<file path="src/rtl/pps_conditioner.sv">
// PPS front-end: two-flop sync, glitch filter, period measurement and lock FSM gating the TDC trigger.
// Optional flywheel holdover is compiled in with `define PPS_HOLDOVER_EN.
module pps_conditioner #(
  parameter int unsigned NOMINAL_PERIOD  = 200000000,
  parameter int unsigned TOL_CYCLES      = 2000,
  parameter int unsigned MIN_HIGH_CYCLES = 4,
  parameter int unsigned LOCK_COUNT      = 3,
  parameter int unsigned CNT_W           = 32
`ifdef PPS_HOLDOVER_EN
  ,
  parameter int unsigned HOLDOVER_MAX    = 10
`endif
) (
  input  logic             clk200,
  input  logic             sys_reset_n,
  input  logic             pps_i,
  input  logic             arm_i,
  output logic             pps_pulse_o,
  output logic             tdc_pps_trigger_o,
  output logic             pps_locked_o,
  output logic             pps_missing_o,
  output logic [CNT_W-1:0] pps_period_o,
  output logic [1:0]       pps_state_o
);

  localparam int unsigned FLT_W  = $clog2(MIN_HIGH_CYCLES + 1);
  localparam int unsigned GOOD_W = (LOCK_COUNT > 1) ? $clog2(LOCK_COUNT) : 1;

  localparam logic [CNT_W-1:0]  CNT_ZERO  = {CNT_W{1'b0}};
  localparam logic [CNT_W-1:0]  CNT_ONE   = CNT_W'(32'd1);
  localparam logic [CNT_W-1:0]  CNT_MAX   = {CNT_W{1'b1}};
  localparam logic [CNT_W-1:0]  PERIOD_LO = CNT_W'(NOMINAL_PERIOD - TOL_CYCLES);
  localparam logic [CNT_W-1:0]  PERIOD_HI = CNT_W'(NOMINAL_PERIOD + TOL_CYCLES);
  localparam logic [FLT_W-1:0]  FLT_ZERO  = {FLT_W{1'b0}};
  localparam logic [FLT_W-1:0]  FLT_ONE   = FLT_W'(32'd1);
  localparam logic [FLT_W-1:0]  FLT_FULL  = FLT_W'(MIN_HIGH_CYCLES);
  localparam logic [GOOD_W-1:0] GOOD_ZERO = {GOOD_W{1'b0}};
  localparam logic [GOOD_W-1:0] GOOD_ONE  = GOOD_W'(32'd1);
  localparam logic [GOOD_W-1:0] GOOD_LAST = GOOD_W'(LOCK_COUNT - 1);

`ifdef PPS_HOLDOVER_EN
  localparam int unsigned       HOLD_W    = $clog2(HOLDOVER_MAX + 2);
  localparam logic [HOLD_W-1:0] HOLD_ZERO = {HOLD_W{1'b0}};
  localparam logic [HOLD_W-1:0] HOLD_ONE  = HOLD_W'(32'd1);
  localparam logic [HOLD_W-1:0] HOLD_MAXV = HOLD_W'(HOLDOVER_MAX);
  localparam logic [CNT_W-1:0]  TOL_LOAD  = CNT_W'(TOL_CYCLES);
`endif

  typedef enum logic [1:0] {
    ST_SEARCH   = 2'd0,
    ST_ACQUIRE  = 2'd1,
    ST_LOCKED   = 2'd2,
    ST_HOLDOVER = 2'd3
  } state_t;

  logic              sync1_r;
  logic              sync2_r;
  logic [FLT_W-1:0]  flt_cnt_r;
  logic              fired_r;
  logic [CNT_W-1:0]  cnt_r;
  logic [CNT_W-1:0]  period_r;
  state_t            state_r;
  state_t            state_nxt_s;
  logic [GOOD_W-1:0] good_cnt_r;
  logic [GOOD_W-1:0] good_nxt_s;
  logic              pulse_r;
  logic              trig_r;
  logic              missing_r;
  logic              locked_r;

  logic              event_s;
  logic              timeout_s;
  logic              synth_s;
  logic              pulse_s;
  logic              locked_like_s;
  logic              good_s;
  logic [CNT_W-1:0]  meas_s;

`ifdef PPS_HOLDOVER_EN
  logic [HOLD_W-1:0] hold_cnt_r;
  logic [HOLD_W-1:0] hold_nxt_s;
`endif

  // Edge fires once per high run, on the first cycle the filter count is full.
  assign event_s       = (flt_cnt_r == FLT_FULL) && !fired_r;
  assign meas_s        = (cnt_r == CNT_MAX) ? CNT_MAX : (cnt_r + CNT_ONE);
  assign good_s        = (meas_s >= PERIOD_LO) && (meas_s <= PERIOD_HI);
  assign timeout_s     = (cnt_r == PERIOD_HI) && !event_s;
  assign locked_like_s = (state_r == ST_LOCKED) || (state_r == ST_HOLDOVER);
`ifdef PPS_HOLDOVER_EN
  assign synth_s       = timeout_s && locked_like_s;
`else
  assign synth_s       = 1'b0;
`endif
  assign pulse_s       = event_s || synth_s;

  // Two-flop synchroniser for the asynchronous PPS input.
  always_ff @(posedge clk200 or negedge sys_reset_n) begin
    if (!sys_reset_n) begin
      sync1_r <= 1'b0;
      sync2_r <= 1'b0;
    end else begin
      sync1_r <= pps_i;
      sync2_r <= sync1_r;
    end
  end

  // Glitch filter: saturating high-run counter with a once-per-run fired flag.
  always_ff @(posedge clk200 or negedge sys_reset_n) begin
    if (!sys_reset_n) begin
      flt_cnt_r <= FLT_ZERO;
      fired_r   <= 1'b0;
    end else if (!sync2_r) begin
      flt_cnt_r <= FLT_ZERO;
      fired_r   <= 1'b0;
    end else begin
      if (flt_cnt_r != FLT_FULL) begin
        flt_cnt_r <= flt_cnt_r + FLT_ONE;
      end
      if (event_s) begin
        fired_r <= 1'b1;
      end
    end
  end

  // Period counter; synthetic pulses re-seed it at TOL so the flywheel stays on the nominal grid.
  always_ff @(posedge clk200 or negedge sys_reset_n) begin
    if (!sys_reset_n) begin
      cnt_r    <= CNT_ZERO;
      period_r <= CNT_ZERO;
    end else if (event_s) begin
      cnt_r    <= CNT_ZERO;
      period_r <= meas_s;
`ifdef PPS_HOLDOVER_EN
    end else if (synth_s) begin
      cnt_r    <= TOL_LOAD;
`endif
    end else if (cnt_r != CNT_MAX) begin
      cnt_r    <= cnt_r + CNT_ONE;
    end else begin
      cnt_r    <= cnt_r;
    end
  end

  // Lock FSM next-state logic; a real event always takes priority over a timeout.
  always_comb begin
    state_nxt_s = state_r;
    good_nxt_s  = good_cnt_r;
`ifdef PPS_HOLDOVER_EN
    hold_nxt_s  = hold_cnt_r;
`endif
    case (state_r)
      ST_SEARCH: begin
        if (event_s) begin
          state_nxt_s = ST_ACQUIRE;
          good_nxt_s  = GOOD_ZERO;
        end else begin
          state_nxt_s = ST_SEARCH;
        end
      end
      ST_ACQUIRE: begin
        if (event_s) begin
          if (!good_s) begin
            good_nxt_s = GOOD_ZERO;
          end else if (good_cnt_r == GOOD_LAST) begin
            state_nxt_s = ST_LOCKED;
            good_nxt_s  = GOOD_ZERO;
          end else begin
            good_nxt_s = good_cnt_r + GOOD_ONE;
          end
        end else if (timeout_s) begin
          state_nxt_s = ST_SEARCH;
          good_nxt_s  = GOOD_ZERO;
        end else begin
          state_nxt_s = ST_ACQUIRE;
        end
      end
      ST_LOCKED: begin
        if (event_s) begin
          if (good_s) begin
            state_nxt_s = ST_LOCKED;
          end else begin
            state_nxt_s = ST_ACQUIRE;
            good_nxt_s  = GOOD_ZERO;
          end
        end else if (timeout_s) begin
`ifdef PPS_HOLDOVER_EN
          hold_nxt_s  = HOLD_ONE;
          state_nxt_s = (HOLDOVER_MAX == 0) ? ST_SEARCH : ST_HOLDOVER;
`else
          state_nxt_s = ST_SEARCH;
`endif
        end else begin
          state_nxt_s = ST_LOCKED;
        end
      end
`ifdef PPS_HOLDOVER_EN
      ST_HOLDOVER: begin
        if (event_s) begin
          hold_nxt_s = HOLD_ZERO;
          if (good_s) begin
            state_nxt_s = ST_LOCKED;
          end else begin
            state_nxt_s = ST_ACQUIRE;
            good_nxt_s  = GOOD_ZERO;
          end
        end else if (timeout_s) begin
          if (hold_cnt_r >= HOLD_MAXV) begin
            state_nxt_s = ST_SEARCH;
            hold_nxt_s  = HOLD_ZERO;
          end else begin
            hold_nxt_s = hold_cnt_r + HOLD_ONE;
          end
        end else begin
          state_nxt_s = ST_HOLDOVER;
        end
      end
`endif
      default: begin
        state_nxt_s = ST_SEARCH;
        good_nxt_s  = GOOD_ZERO;
      end
    endcase
  end

  // Lock FSM state registers.
  always_ff @(posedge clk200 or negedge sys_reset_n) begin
    if (!sys_reset_n) begin
      state_r    <= ST_SEARCH;
      good_cnt_r <= GOOD_ZERO;
    end else begin
      state_r    <= state_nxt_s;
      good_cnt_r <= good_nxt_s;
    end
  end

`ifdef PPS_HOLDOVER_EN
  // Consecutive synthetic-pulse counter for holdover expiry.
  always_ff @(posedge clk200 or negedge sys_reset_n) begin
    if (!sys_reset_n) begin
      hold_cnt_r <= HOLD_ZERO;
    end else begin
      hold_cnt_r <= hold_nxt_s;
    end
  end
`endif

  // Registered outputs; the trigger uses the pre-event state so a locking edge never triggers.
  always_ff @(posedge clk200 or negedge sys_reset_n) begin
    if (!sys_reset_n) begin
      pulse_r   <= 1'b0;
      trig_r    <= 1'b0;
      missing_r <= 1'b0;
      locked_r  <= 1'b0;
    end else begin
      pulse_r   <= pulse_s;
      trig_r    <= pulse_s && arm_i && locked_like_s;
      missing_r <= timeout_s && (state_r != ST_SEARCH);
      locked_r  <= (state_nxt_s == ST_LOCKED) || (state_nxt_s == ST_HOLDOVER);
    end
  end

  assign pps_pulse_o       = pulse_r;
  assign tdc_pps_trigger_o = trig_r;
  assign pps_missing_o     = missing_r;
  assign pps_locked_o      = locked_r;
  assign pps_period_o      = period_r;
  assign pps_state_o       = state_r;

endmodule

</file>
<file path="config.mk">
export PLATFORM = ihp-sg13g2
export DESIGN_NAME = pps_conditioner
export DESIGN_NICKNAME = d
export VERILOG_FILES = /design/src/rtl/pps_conditioner.sv
export SDC_FILE = /design/constraint.sdc
export NUM_CORES = 1
export LEC_CHECK = 0
export BUFFER_PORTS_ARGS = -buffer_cell sg13g2_buf_1
export CAP_MARGIN = 20
export CORE_MARGIN = 18
export CORE_UTILIZATION = 60
export CTS_BUF_LIST = sg13g2_buf_16
export DETAILED_ROUTE_END_ITERATION = 6
export GPL_TIMING_DRIVEN = 0
export PLACE_DENSITY = 0.84
export SLEW_MARGIN = 20
export SYNTH_ARGS = -nofsm -noshare
export SYNTH_HDL_FRONTEND = slang
export SYNTH_SLANG_ARGS = --single-unit
</file>
<file path="constraint.sdc">
create_clock -name clk200 -period 4.1 [get_ports clk200]
set_clock_uncertainty 0.1 [all_clocks]
set_input_delay 0.41 -clock clk200 [delete_from_list [all_inputs] [get_ports clk200]]
set_output_delay 0.41 -clock clk200 [all_outputs]
set_load 0.03 [all_outputs]
</file>
# Yosys cells after proc, flatten, opt, wreduce, memory -nomap -nowiden
# Cells that the tools add are included.
[totals] ff_bits=78 in_bits=4 elab_cells=72 output_inout_bits=38
[classes] addsub=3 magnitude_cmp=2 n_mux=24 n_eq_ne=17 reduce_logical=14
[ops] cell="2-to-1 mux 32 bit" n=3
[ops] cell="adder 32 x 1 -> 32 bit (second input constant)" n=1
[ops] cell="== test 32 x 28 -> 1 bit (second input constant)" n=1
[ops] cell="== test 32 bit (second input constant)" n=1
[ops] cell="greater-or-equal comparator 32 x 28 -> 1 bit (second input constant)" n=1
[ops] cell="<= comparator 32 x 28 -> 1 bit (second input constant)" n=1
[ops] cell="!= test 32 bit (second input constant)" n=1
[ops] cell="2-to-1 mux 2 bit" n=13
[ops] cell="case mux 2 bit (3 select lines)" n=2
[ops] cell="== test 2 bit (second input constant)" n=5
[ops] cell="logical AND 1 bit" n=6
[ops] cell="2-to-1 mux 3 bit" n=2
[ops] cell="!= test 2 bit (second input constant)" n=3
[ops] cell="!= test 3 bit (second input constant)" n=2
[ops] cell="2-to-1 mux 1 bit" n=4
[ops] cell="!= test 2 x 1 -> 1 bit (second input constant)" n=2
[ops] cell="AND reduction 4 bit" n=1
[ops] cell="nonzero test 2 bit" n=2
[ops] cell="adder 3 x 1 -> 3 bit (second input constant)" n=1
[ops] cell="== test 3 bit (second input constant)" n=1
[ops] cell="adder 2 x 1 -> 2 bit (second input constant)" n=1
[ops] cell="== test 2 x 1 -> 1 bit (second input constant)" n=1
[ops] cell="logical NOT 1 bit" n=2
[ops] cell="logical NOT 2 bit" n=1
[ops] cell="logical OR 1 bit" n=2

# Longest topological paths before layout
# Gate-level depths: netlist of the first run.
[depth] ltp_word=9 mapped_depth=12 mapped_depth_nobuf=11

# Least setup slack after synthesis of the first run
# OpenSTA, ideal clock, no wires.
[synth_timing] path_type="reg-to-reg" start="register cnt_r[6]" end="register locked_r, in the netlist pps_locked_o" path_stages_with_launch=10 period_less_slack_ps=2000 required_ps=3883 arrival_ps=1783 setup_slack_ps=2100 path_buffers=0 cell_sequence="dfrbpq_1 > nand4_1 > nor4_2 > nand4_1 > xor2_1 > or4_1 > nor4_2 > o21ai_1 > nor3_1 > a21o_1"
[synth_between] elab_chain_len=9 elab_cells_between_ends=18
[synth_lines] element="start, declared" line_no="60" text="logic [CNT_W-1:0] cnt_r;"
[synth_lines] element="start signal, assigned" line_no="139" text="cnt_r <= cnt_r + CNT_ONE;"
[synth_lines] element="start signal, assigned" line_no="141" text="cnt_r <= cnt_r;"
[synth_lines] element="adder 32 x 1 -> 32 bit or == test 32 bit (tied branches)" line_no="86" text="assign meas_s = (cnt_r == CNT_MAX) ? CNT_MAX : (cnt_r + CNT_ONE);"
[synth_lines] element="2-to-1 mux 32 bit" line_no="86"
[synth_lines] element="greater-or-equal comparator 32 x 28 -> 1 bit or <= comparator 32 x 28 -> 1 bit (tied branches)" line_no="87" text="assign good_s = (meas_s >= PERIOD_LO) && (meas_s <= PERIOD_HI);"
[synth_lines] element="logical AND 1 bit" line_no="87"
[synth_lines] element="2-to-1 mux 2 bit, on equally long branches" line_no="180, 163"
[synth_lines] element="2-to-1 mux 2 bit, on equally long branches" line_no="179, 162"
[synth_lines] element="case mux 2 bit (3 select lines) (*)" line_no="152" text="case (state_r)"
[synth_lines] element="net state_nxt_s[1]" line_no="63" text="state_t state_nxt_s;"
[synth_lines] element="== test 2 bit" line_no="259" text="locked_r <= (state_nxt_s == ST_LOCKED) || (state_nxt_s == ST_HOLDOVER);"
[synth_lines] element="logical OR 1 bit (*)" line_no="259"
[synth_lines] element="end signal, assigned" line_no="259"
[synth_lines] element="end, declared" line_no="69" text="logic locked_r;"
# The timed path passes the listed nets; every way through them passes the cells marked *.
# A chain may end at the register's enable or synchronous reset.

# Worst setup path in the final report of the first run
[layout_timing] start="register cnt_r[0]" end="register locked_r, in the netlist pps_locked_o"
# Same word-level chain as after synthesis.

==> impl_metrics.json, run 1 <==
{
  "status": "finished, violations left",
  "violations": "max-fanout violations",
  "cp.buffers_inverters": 2,
  "route.antenna.remaining_nets": 0,
  "cts_buffers": 17,
  "p_seq_share_pct": 51.7,
  "cts.sinks": 77,
  "die_y_um": 142,
  "finalHoldViolCount": 0,
  "clock_latency_ns": 0.21,
  "fin_util_pct": 74.2,
  "grt_max_degree": 17,
  "cts-root-buf": "buf_16",
  "grt_usage_pct": 9.06,
  "synth.most_common_cell": "dfrbpq_1",
  "detail_route.iter0.violations": 255,
  "synth.cell_area_um2": 6720,
  "cp_max_fo": 8,
  "wl_per_cell_um": 25.7,
  "dieArea_um2": 20100,
  "yosysSeqAreaShare_pct": 56.1,
  "synthCells": 392,
  "cts_resized": 0,
  "power.density_nw_per_um2": 311,
  "p_sw_share_pct": 22.1,
  "clkPwrFrac_pct": 33.7,
  "diodes": 0,
  "core_um2": 10800,
  "portBuffers": 41,
  "maxSlewViolCount": 0,
  "grt_pass1_vias": 3066,
  "num_io_pins": 42,
  "rrSetupSlack_ns": 1.73,
  "clk_pin_slew_ns": 0.02,
  "cts_tree": "built",
  "maxCapViolations": 0,
  "vias": 3127,
  "firstDrtPassIters": 4,
  "slowest_stage": "nor4_2",
  "drive_gt1_share_pct": 4.59,
  "synth_warnings": 1,
  "crit_chain": "nand4_1, buf_1, buf_1, nor4_2, nand4_1, xor2_1, or4_1, nor4_2, o21ai_1, nor3_1, a21o_1",
  "synth_largest_area_cell": "dfrbpq_1",
  "crit_required_ns": 4.09,
  "crit_type": "flip-flop to flip-flop",
  "ys_top_cells_by_area": "dfrbpq_1, nor2_1, a21oi_1",
  "slew_headroom_pct": 84.2,
  "setup_viol": 0,
  "grt_first_pass_wirelength_um": 20000,
  "crit_family": "simple AND/OR/NAND/NOR gates",
  "synth_common_cells": "dfrbpq_1, nor2_1, a21oi_1, nand2_1, buf_1",
  "ys.flop_type": "dfrbpq_1",
  "dp_hpwl_um": 9060,
  "gp_congestion": 0.472,
  "drc": 0,
  "drv_fanout": 1,
  "hold_path_class": "flip-flop to flip-flop",
  "min_period_over_period_pct": 57.9,
  "antenna_found_initial": 0,
  "critPathCaptureType": "flip-flop",
  "fin_ws_ns": 1.73,
  "fmax_ghz": 0.421,
  "tap_cells": 0,
  "die_w_um": 142,
  "rows": 27,
  "syn_to_final_growth_pct": 18.9,
  "power.internal_mw": 1.94,
  "cts_max_level": 4,
  "power_frac_comb_pct": 14.6,
  "hold_buffers": 0,
  "synthesis.nets": 396,
  "rsz0062_at_grt": "false",
  "tightest_slew_ns": 0.397,
  "synthDistinctLibCells": 28,
  "avgSynthCellArea_um2": 17.1,
  "synth.top_cell.area_share_pct": 56.1,
  "cp_slowest_stage_delay_ns": 0.29,
  "switchingPower_uw": 551,
  "start_util_pct": 62.4,
  "finalCriticalPeriod_ns": 2.37,
  "clockBufferDepth": 2,
  "routed_wl_um": 12300,
  "grt_overflow": 0,
  "place_ws_ns": 1.77,
  "cp-start-kind": "flip-flop",
  "fin_nets": 482,
  "ys_ff_latch": 77,
  "crit_arrival_ns": 2.36,
  "power_mw": 2.49,
  "finalSetupTns_ns": 0,
  "ir_worst_vdd_v": 0.00368,
  "leakage_nw": 232,
  "routed_via_density": 6.53,
  "postCtsSetupRepairBufs": 0
}
-- worst reg2reg max path, stage delays in order (launching register included) --
cell and delay, ns:
dfrbpq_1 0.25, nand4_1 0.14, buf_1 0.11, buf_1 0.15, nor4_2 0.29, nand4_1 0.20, xor2_1 0.16, or4_1 0.24
nor4_2 0.14, o21ai_1 0.18, nor3_1 0.16, a21o_1 0.14
-- power by group through the flow --
stage               combinational, mW  sequential, mW  clock [mW]
finish                          0.364            1.29       0.838
global route                    0.402            1.30       0.878
CTS                             0.369            1.29       0.849
detailed placement              0.360            1.29           0
global placement                0.346            1.29           0
floorplan                       0.140            1.39           0
-- registers in the layout, summed over array words and instances (netlist names) --
signal,cells
sync2_r,1
fired_r,1
good_cnt_r,2
pps_pulse_o,1
pps_state_o,1
tdc_pps_trigger_o,1
pps_missing_o,1
flt_cnt_r,3
pps_period_o,32
pps_locked_o,1
cnt_r,32
sync1_r,1
-- per-stage QoR --
step / cell area, µm² / std cells / hold slack [ns]
3_3_place_gp: 7020 / 433 / 0.0857
4_1_cts: 8000 / 479 / 0.0950
5_1_grt: 8000 / 479 / 0.0959
3_5_place_dp: 7210 / 459 / 0.0891
6_report: 8000 / 479 / 0.0943
2_1_floorplan: 6720 / 392 / 0.0836
-- cells in the final DEF (no fill, tap or decap), types with 4 or more instances in the layout --
| master | n |
|---|---|
| a21o_1 | 7 |
| a21oi_1 | 44 |
| and2_1 | 16 |
| and3_1 | 4 |
| and4_1 | 5 |
| buf_1 | 85 |
| buf_16 | 17 |
| dfrbpq_1 | 77 |
| inv_1 | 16 |
| mux2_1 | 10 |
| nand2_1 | 27 |
| nand2b_1 | 6 |
| nand3_1 | 11 |
| nand4_1 | 13 |
| nor2_1 | 76 |
| nor2b_1 | 5 |
| nor3_1 | 13 |
| nor4_1 | 5 |
| o21ai_1 | 12 |
| xnor2_1 | 10 |
| xor2_1 | 5 |
-- logic make-up (layout without fill, tap and decap cells) --
group                  after synthesis  after routing  share of synthesized area (%)
multiplexers                        10             10                           2.70
flip-flops                          77             77                           56.1
buffers and inverters               31            118                           3.00
AND/OR/NAND/NOR                    192            192                           25.3
AO/OA/AOI/OAI                       67             67                           9.63
XOR/XNOR                            15             15                           3.24
-- per-layer routing --
metal / wire length, µm / vias up / global-route usage (%)
Metal2: 6220 / 1422 / 23.1
Metal3: 5470 / 113 / 14.1
Metal5: 6 / - / 0
Metal4: 603 / 2 / 0.0929
Metal1: - / 1590 / -
-- worst paths after layout --
check                                     start                            to  cells after the start
setup / recovery           cnt_r[0]$_DFFE_PN0P_        pps_locked_o$_DFF_PN0_                     11
hold / removal                sync1_r$_DFF_PN0_             sync2_r$_DFF_PN0_                      0
setup reg to reg           cnt_r[0]$_DFFE_PN0P_        pps_locked_o$_DFF_PN0_                     11
hold reg to reg               sync1_r$_DFF_PN0_             sync2_r$_DFF_PN0_                      0
max in group asynchronous           sys_reset_n  pps_period_o[29]$_DFFE_PN0P_                      4
min in group asynchronous           sys_reset_n         cnt_r[15]$_DFFE_PN0P_                      2
-- final cells by class --
cell class              instances  area [µm²]
clock inverters                 3        16.3
repair buffers                 67         486
clock buffers                  17         771
multi-input cells             284        2750
fillers                       442        2780
inverters                      13        70.8
flip-flops and latches         77        3770
plain buffers                  18         131
No activity file was read; power rests on OpenSTA's default activity.
==> run 2, diff against run 1 <==
ABC_AREA = 1   (was not set)
CORE_UTILIZATION = 58   (was 60)
PLACE_DENSITY = 0.82   (was 0.84)
clock period = 2.3 ns   (was 4.1 ns; I/O delays follow)
==> run 2 against run 1 <==
- the run ends with max-fanout violations, negative setup slack unresolved
- worst setup slack got worse by 2.3 ns
- via count rose by 18%
- non-clock buffer count rose by 35
- sequential power rose by 86%
- largest power group unchanged
- register-to-register slack got worse by 2.3 ns
- critical path depth rose by 11
- sequential share of layout area fell by 5.3 points
- global-route usage rose by 0.84 points
- synthesized cell count rose by 11%
- total power rose by 96%
- fmax fell by 18%
- die area rose by 3.0%
==> impl_metrics.json, run 2 <==
{
  "crit_arrival_ns": 2.88,
  "ys.flop_type": "dfrbpq_1",
  "dp_hpwl_um": 9940,
  "power_frac_comb_pct": 18.9,
  "wl_per_cell_um": 28.0,
  "synthCells": 437,
  "num_io_pins": 42,
  "min_period_over_period_pct": 126,
  "portBuffers": 41,
  "synth.most_common_cell": "inv_1",
  "ir_worst_vdd_v": 0.00524,
  "multi_input_area_um2": 2700,
  "power.internal_mw": 3.65,
  "fin_util_pct": 79.2,
  "grt_pass1_vias": 3436,
  "synth-compound-area-share_pct": 9.84,
  "core_um2": 11400,
  "critPathCaptureType": "flip-flop",
  "synth_largest_area_cell": "dfrbpq_1",
  "nFillCells": 401,
  "synth.cell_area_um2": 6760,
  "fin_ws_ns": -0.596,
  "rows": 28,
  "hold_path_class": "input port to flip-flop",
  "mostFrequentLayoutCells": "buf_1, inv_1, dfrbpq_1",
  "ys_ff_latch": 77,
  "status": "finished, violations left",
  "routed_wl_um": 16100,
  "drv_fanout": 1,
  "route.antenna.remaining_nets": 0,
  "cts_max_level": 4,
  "p_sw_share_pct": 25.1,
  "cp-start-kind": "flip-flop",
  "crit_type": "flip-flop to flip-flop",
  "clkPwrFrac_pct": 31.9,
  "synthesis.nets": 441,
  "synth_xor_area_share_pct": 3.65,
  "r2r-end": "good_cnt_r[1]$_DFFE_PN0P_",
  "detail_route.iter0.violations": 351,
  "crit_chain": "nand2_2, nor3_2, nand4_1, nor3_2, nand4_1, buf_4, nor3_2, nand4_1, nor3_2, nand3_1, buf_4, nor2b_2, buf_8, buf_8, nor2b_2, o21ai_1, a21oi_2, a21oi_2, nand3_1, nand2_1, nand3_1, nand2_1",
  "r2r_start": "cnt_r[0]$_DFFE_PN0P_",
  "grt_first_pass_wirelength_um": 22500,
  "finalCriticalPeriod_ns": 2.90,
  "synth.top_cell.area_share_pct": 55.8,
  "startpoint": "cnt_r[0]$_DFFE_PN0P_",
  "start_util_pct": 59.4,
  "cts.sinks": 77,
  "cp_slowest_stage_delay_ns": 0.19,
  "cts_buffers": 17,
  "avgSynthCellArea_um2": 15.5,
  "maxSlewViolCount": 0,
  "setup_viol": 37,
  "grt_usage_pct": 9.90,
  "slowest_stage": "dfrbpq_2",
  "power.density_nw_per_um2": 540,
  "synth_comb_area_leader": "simple AND/OR/NAND/NOR gates",
  "tightest_slew_ns": 0.350,
  "maxCapViolations": 0,
  "finalHoldViolCount": 0,
  "cts_tree": "built",
  "path_common_cell": "nor3_2",
  "synth_common_cells": "inv_1, dfrbpq_1, nor2_1, a21oi_1, nand2_1",
  "slew_headroom_pct": 86.0,
  "synthDistinctLibCells": 28,
  "fin_nets": 565,
  "rsz0062_at_grt": "true",
  "vias": 3700,
  "holdCritStartpoint": "arm_i",
  "clk_pin_slew_ns": 0.02,
  "drc": 0,
  "p_seq_share_pct": 49.2,
  "crit_required_ns": 2.28,
  "dieArea_um2": 20700,
  "drive_gt1_share_pct": 21.1,
  "rrSetupSlack_ns": -0.60,
  "synth_warnings": 1,
  "clockBufferDepth": 2,
  "ff_latch_area_um2": 3780,
  "switchingPower_mw": 1.22,
  "grt_overflow": 0,
  "place_ws_ns": -1.12,
  "tap_cells": 0,
  "leakage_nw": 233,
  "gp_congestion": 0.479,
  "die_w_um": 144,
  "cts-root-buf": "buf_16",
  "fmax_ghz": 0.345,
  "clock_latency_ns": 0.21,
  "min_to": "tdc_pps_trigger_o$_DFF_PN0_",
  "rr_worst_depth": 22,
  "yosysSeqAreaShare_pct": 55.8,
  "cp.buffers_inverters": 4,
  "firstDrtPassIters": 5,
  "synth-simple-area-share_pct": 22.0,
  "synth.area.mux_share_pct": 0.268,
  "crit_family": "simple AND/OR/NAND/NOR gates",
  "violations": "max-fanout violations, negative setup slack",
  "routed_via_density": 6.45,
  "hold_depth": 2,
  "ys_top_cells_by_area": "dfrbpq_1, nor2_1, inv_1",
  "layout_commonest_cell": "buf_1",
  "syn_to_final_growth_pct": 33.4,
  "power_mw": 4.87,
  "antenna_found_initial": 0,
  "diodes": 0,
  "grt_max_degree": 17,
  "die_y_um": 144,
  "cp_max_fo": 3
}
## run 2: cell types whose count changed after synthesis, moves of 9 or more
cell     previous run  this run
nand2_1            27        40
inv_1              13        79
and2_1             16         0
mux2_1             10         1
nor2_1             76        67
nand3_1            11        20
a22oi_1             2        12
## run 2: worst max path at each step
stage,depth (start not counted),slack [ns],endpoint
after detailed placement,22,-1.12,good_cnt_r[0]$_DFFE_PN0P_
after global placement,18,-0.79,good_cnt_r[1]$_DFFE_PN0P_
final,22,-0.60,good_cnt_r[1]$_DFFE_PN0P_
after floorplan,19,-0.29,good_cnt_r[1]$_DFFE_PN0P_
after global routing,23,-0.77,good_cnt_r[1]$_DFFE_PN0P_
after CTS,21,-0.45,good_cnt_r[1]$_DFFE_PN0P_
## run 2: final cells by class
| class | instances | area share, % |
|---|---|---|
| Multi-Input combinational cell | 264 | 30.0 |
| Sequential cell | 77 | 41.9 |
| Buffer | 14 | 1.77 |
| Timing Repair Buffer | 106 | 11.8 |
| Clock buffer | 17 | 8.55 |
| Clock inverter | 15 | 0.905 |
| Inverter | 81 | 5.13 |
## run 2: worst register-to-register path: stages (launching register included)
cell      delay, ns
dfrbpq_2       0.19
nand2_2        0.07
nor3_2         0.14
nand4_1        0.18
nor3_2         0.13
nand4_1        0.12
buf_4          0.11
nor3_2         0.12
nand4_1        0.19
nor3_2         0.17
nand3_1        0.13
buf_4          0.11
nor2b_2        0.12
buf_8          0.12
buf_8          0.07
nor2b_2        0.03
o21ai_1        0.08
a21oi_2        0.13
a21oi_2        0.10
nand3_1        0.12
nand2_1        0.07
nand3_1        0.09
nand2_1        0.07
## run 2: logic make-up (layout without fill, tap and decap cells)
family / after synthesis / after routing
xor gates and xnor gates: 17 / 17
muxes: 1 / 1
AOI/OAI and AO/OA: 70 / 70
buffers and inverters: 96 / 233
DFF: 77 / 77
and+or+nand+nor: 176 / 176
## run 2: power by group through the flow
stage	sequential (mW)	clock, mW	combinational (mW)
after floorplan	2.65	0	0.293
after global placement	2.40	0	0.791
after detailed placement	2.40	0	0.826
after CTS	2.39	1.55	0.851
after global routing	2.42	1.61	1.00
final	2.40	1.55	0.920
## run 2: per-layer routing
metal / part of all wire (%) / wire length (µm) / global-route usage, %
Metal2: 52 / 8270 / 26.3
Metal3: 38 / 6060 / 13.9
Metal4: 11 / 1730 / 1.09
Metal5: 0 / 0 / 0
## run 2: repair_timing
| action | in CTS | in global routing |
|---|---|---|
| setup endpoints to repair | 68 | 68 |
| hold buffers | 1 | 0 |
| endpoints found under the hold margin | 1 | 0 |
| setup buffers | 20 | 16 |
| resized for setup | 25 | 75 |
| pin swaps | 15 | 22 |
## run 2: metrics by stage
stage	instance area, µm²	TNS, ns	std cells	hold WS (ns)
finish	9020	-6.81	574	0.0809
global placement	7090	-24.81	478	0.0859
global route	9020	-14.65	574	0.0626
floorplan	6790	-1.12	437	0.0836
CTS	8420	-2.99	558	0.0669
detailed placement	7290	-37.58	506	0.0981
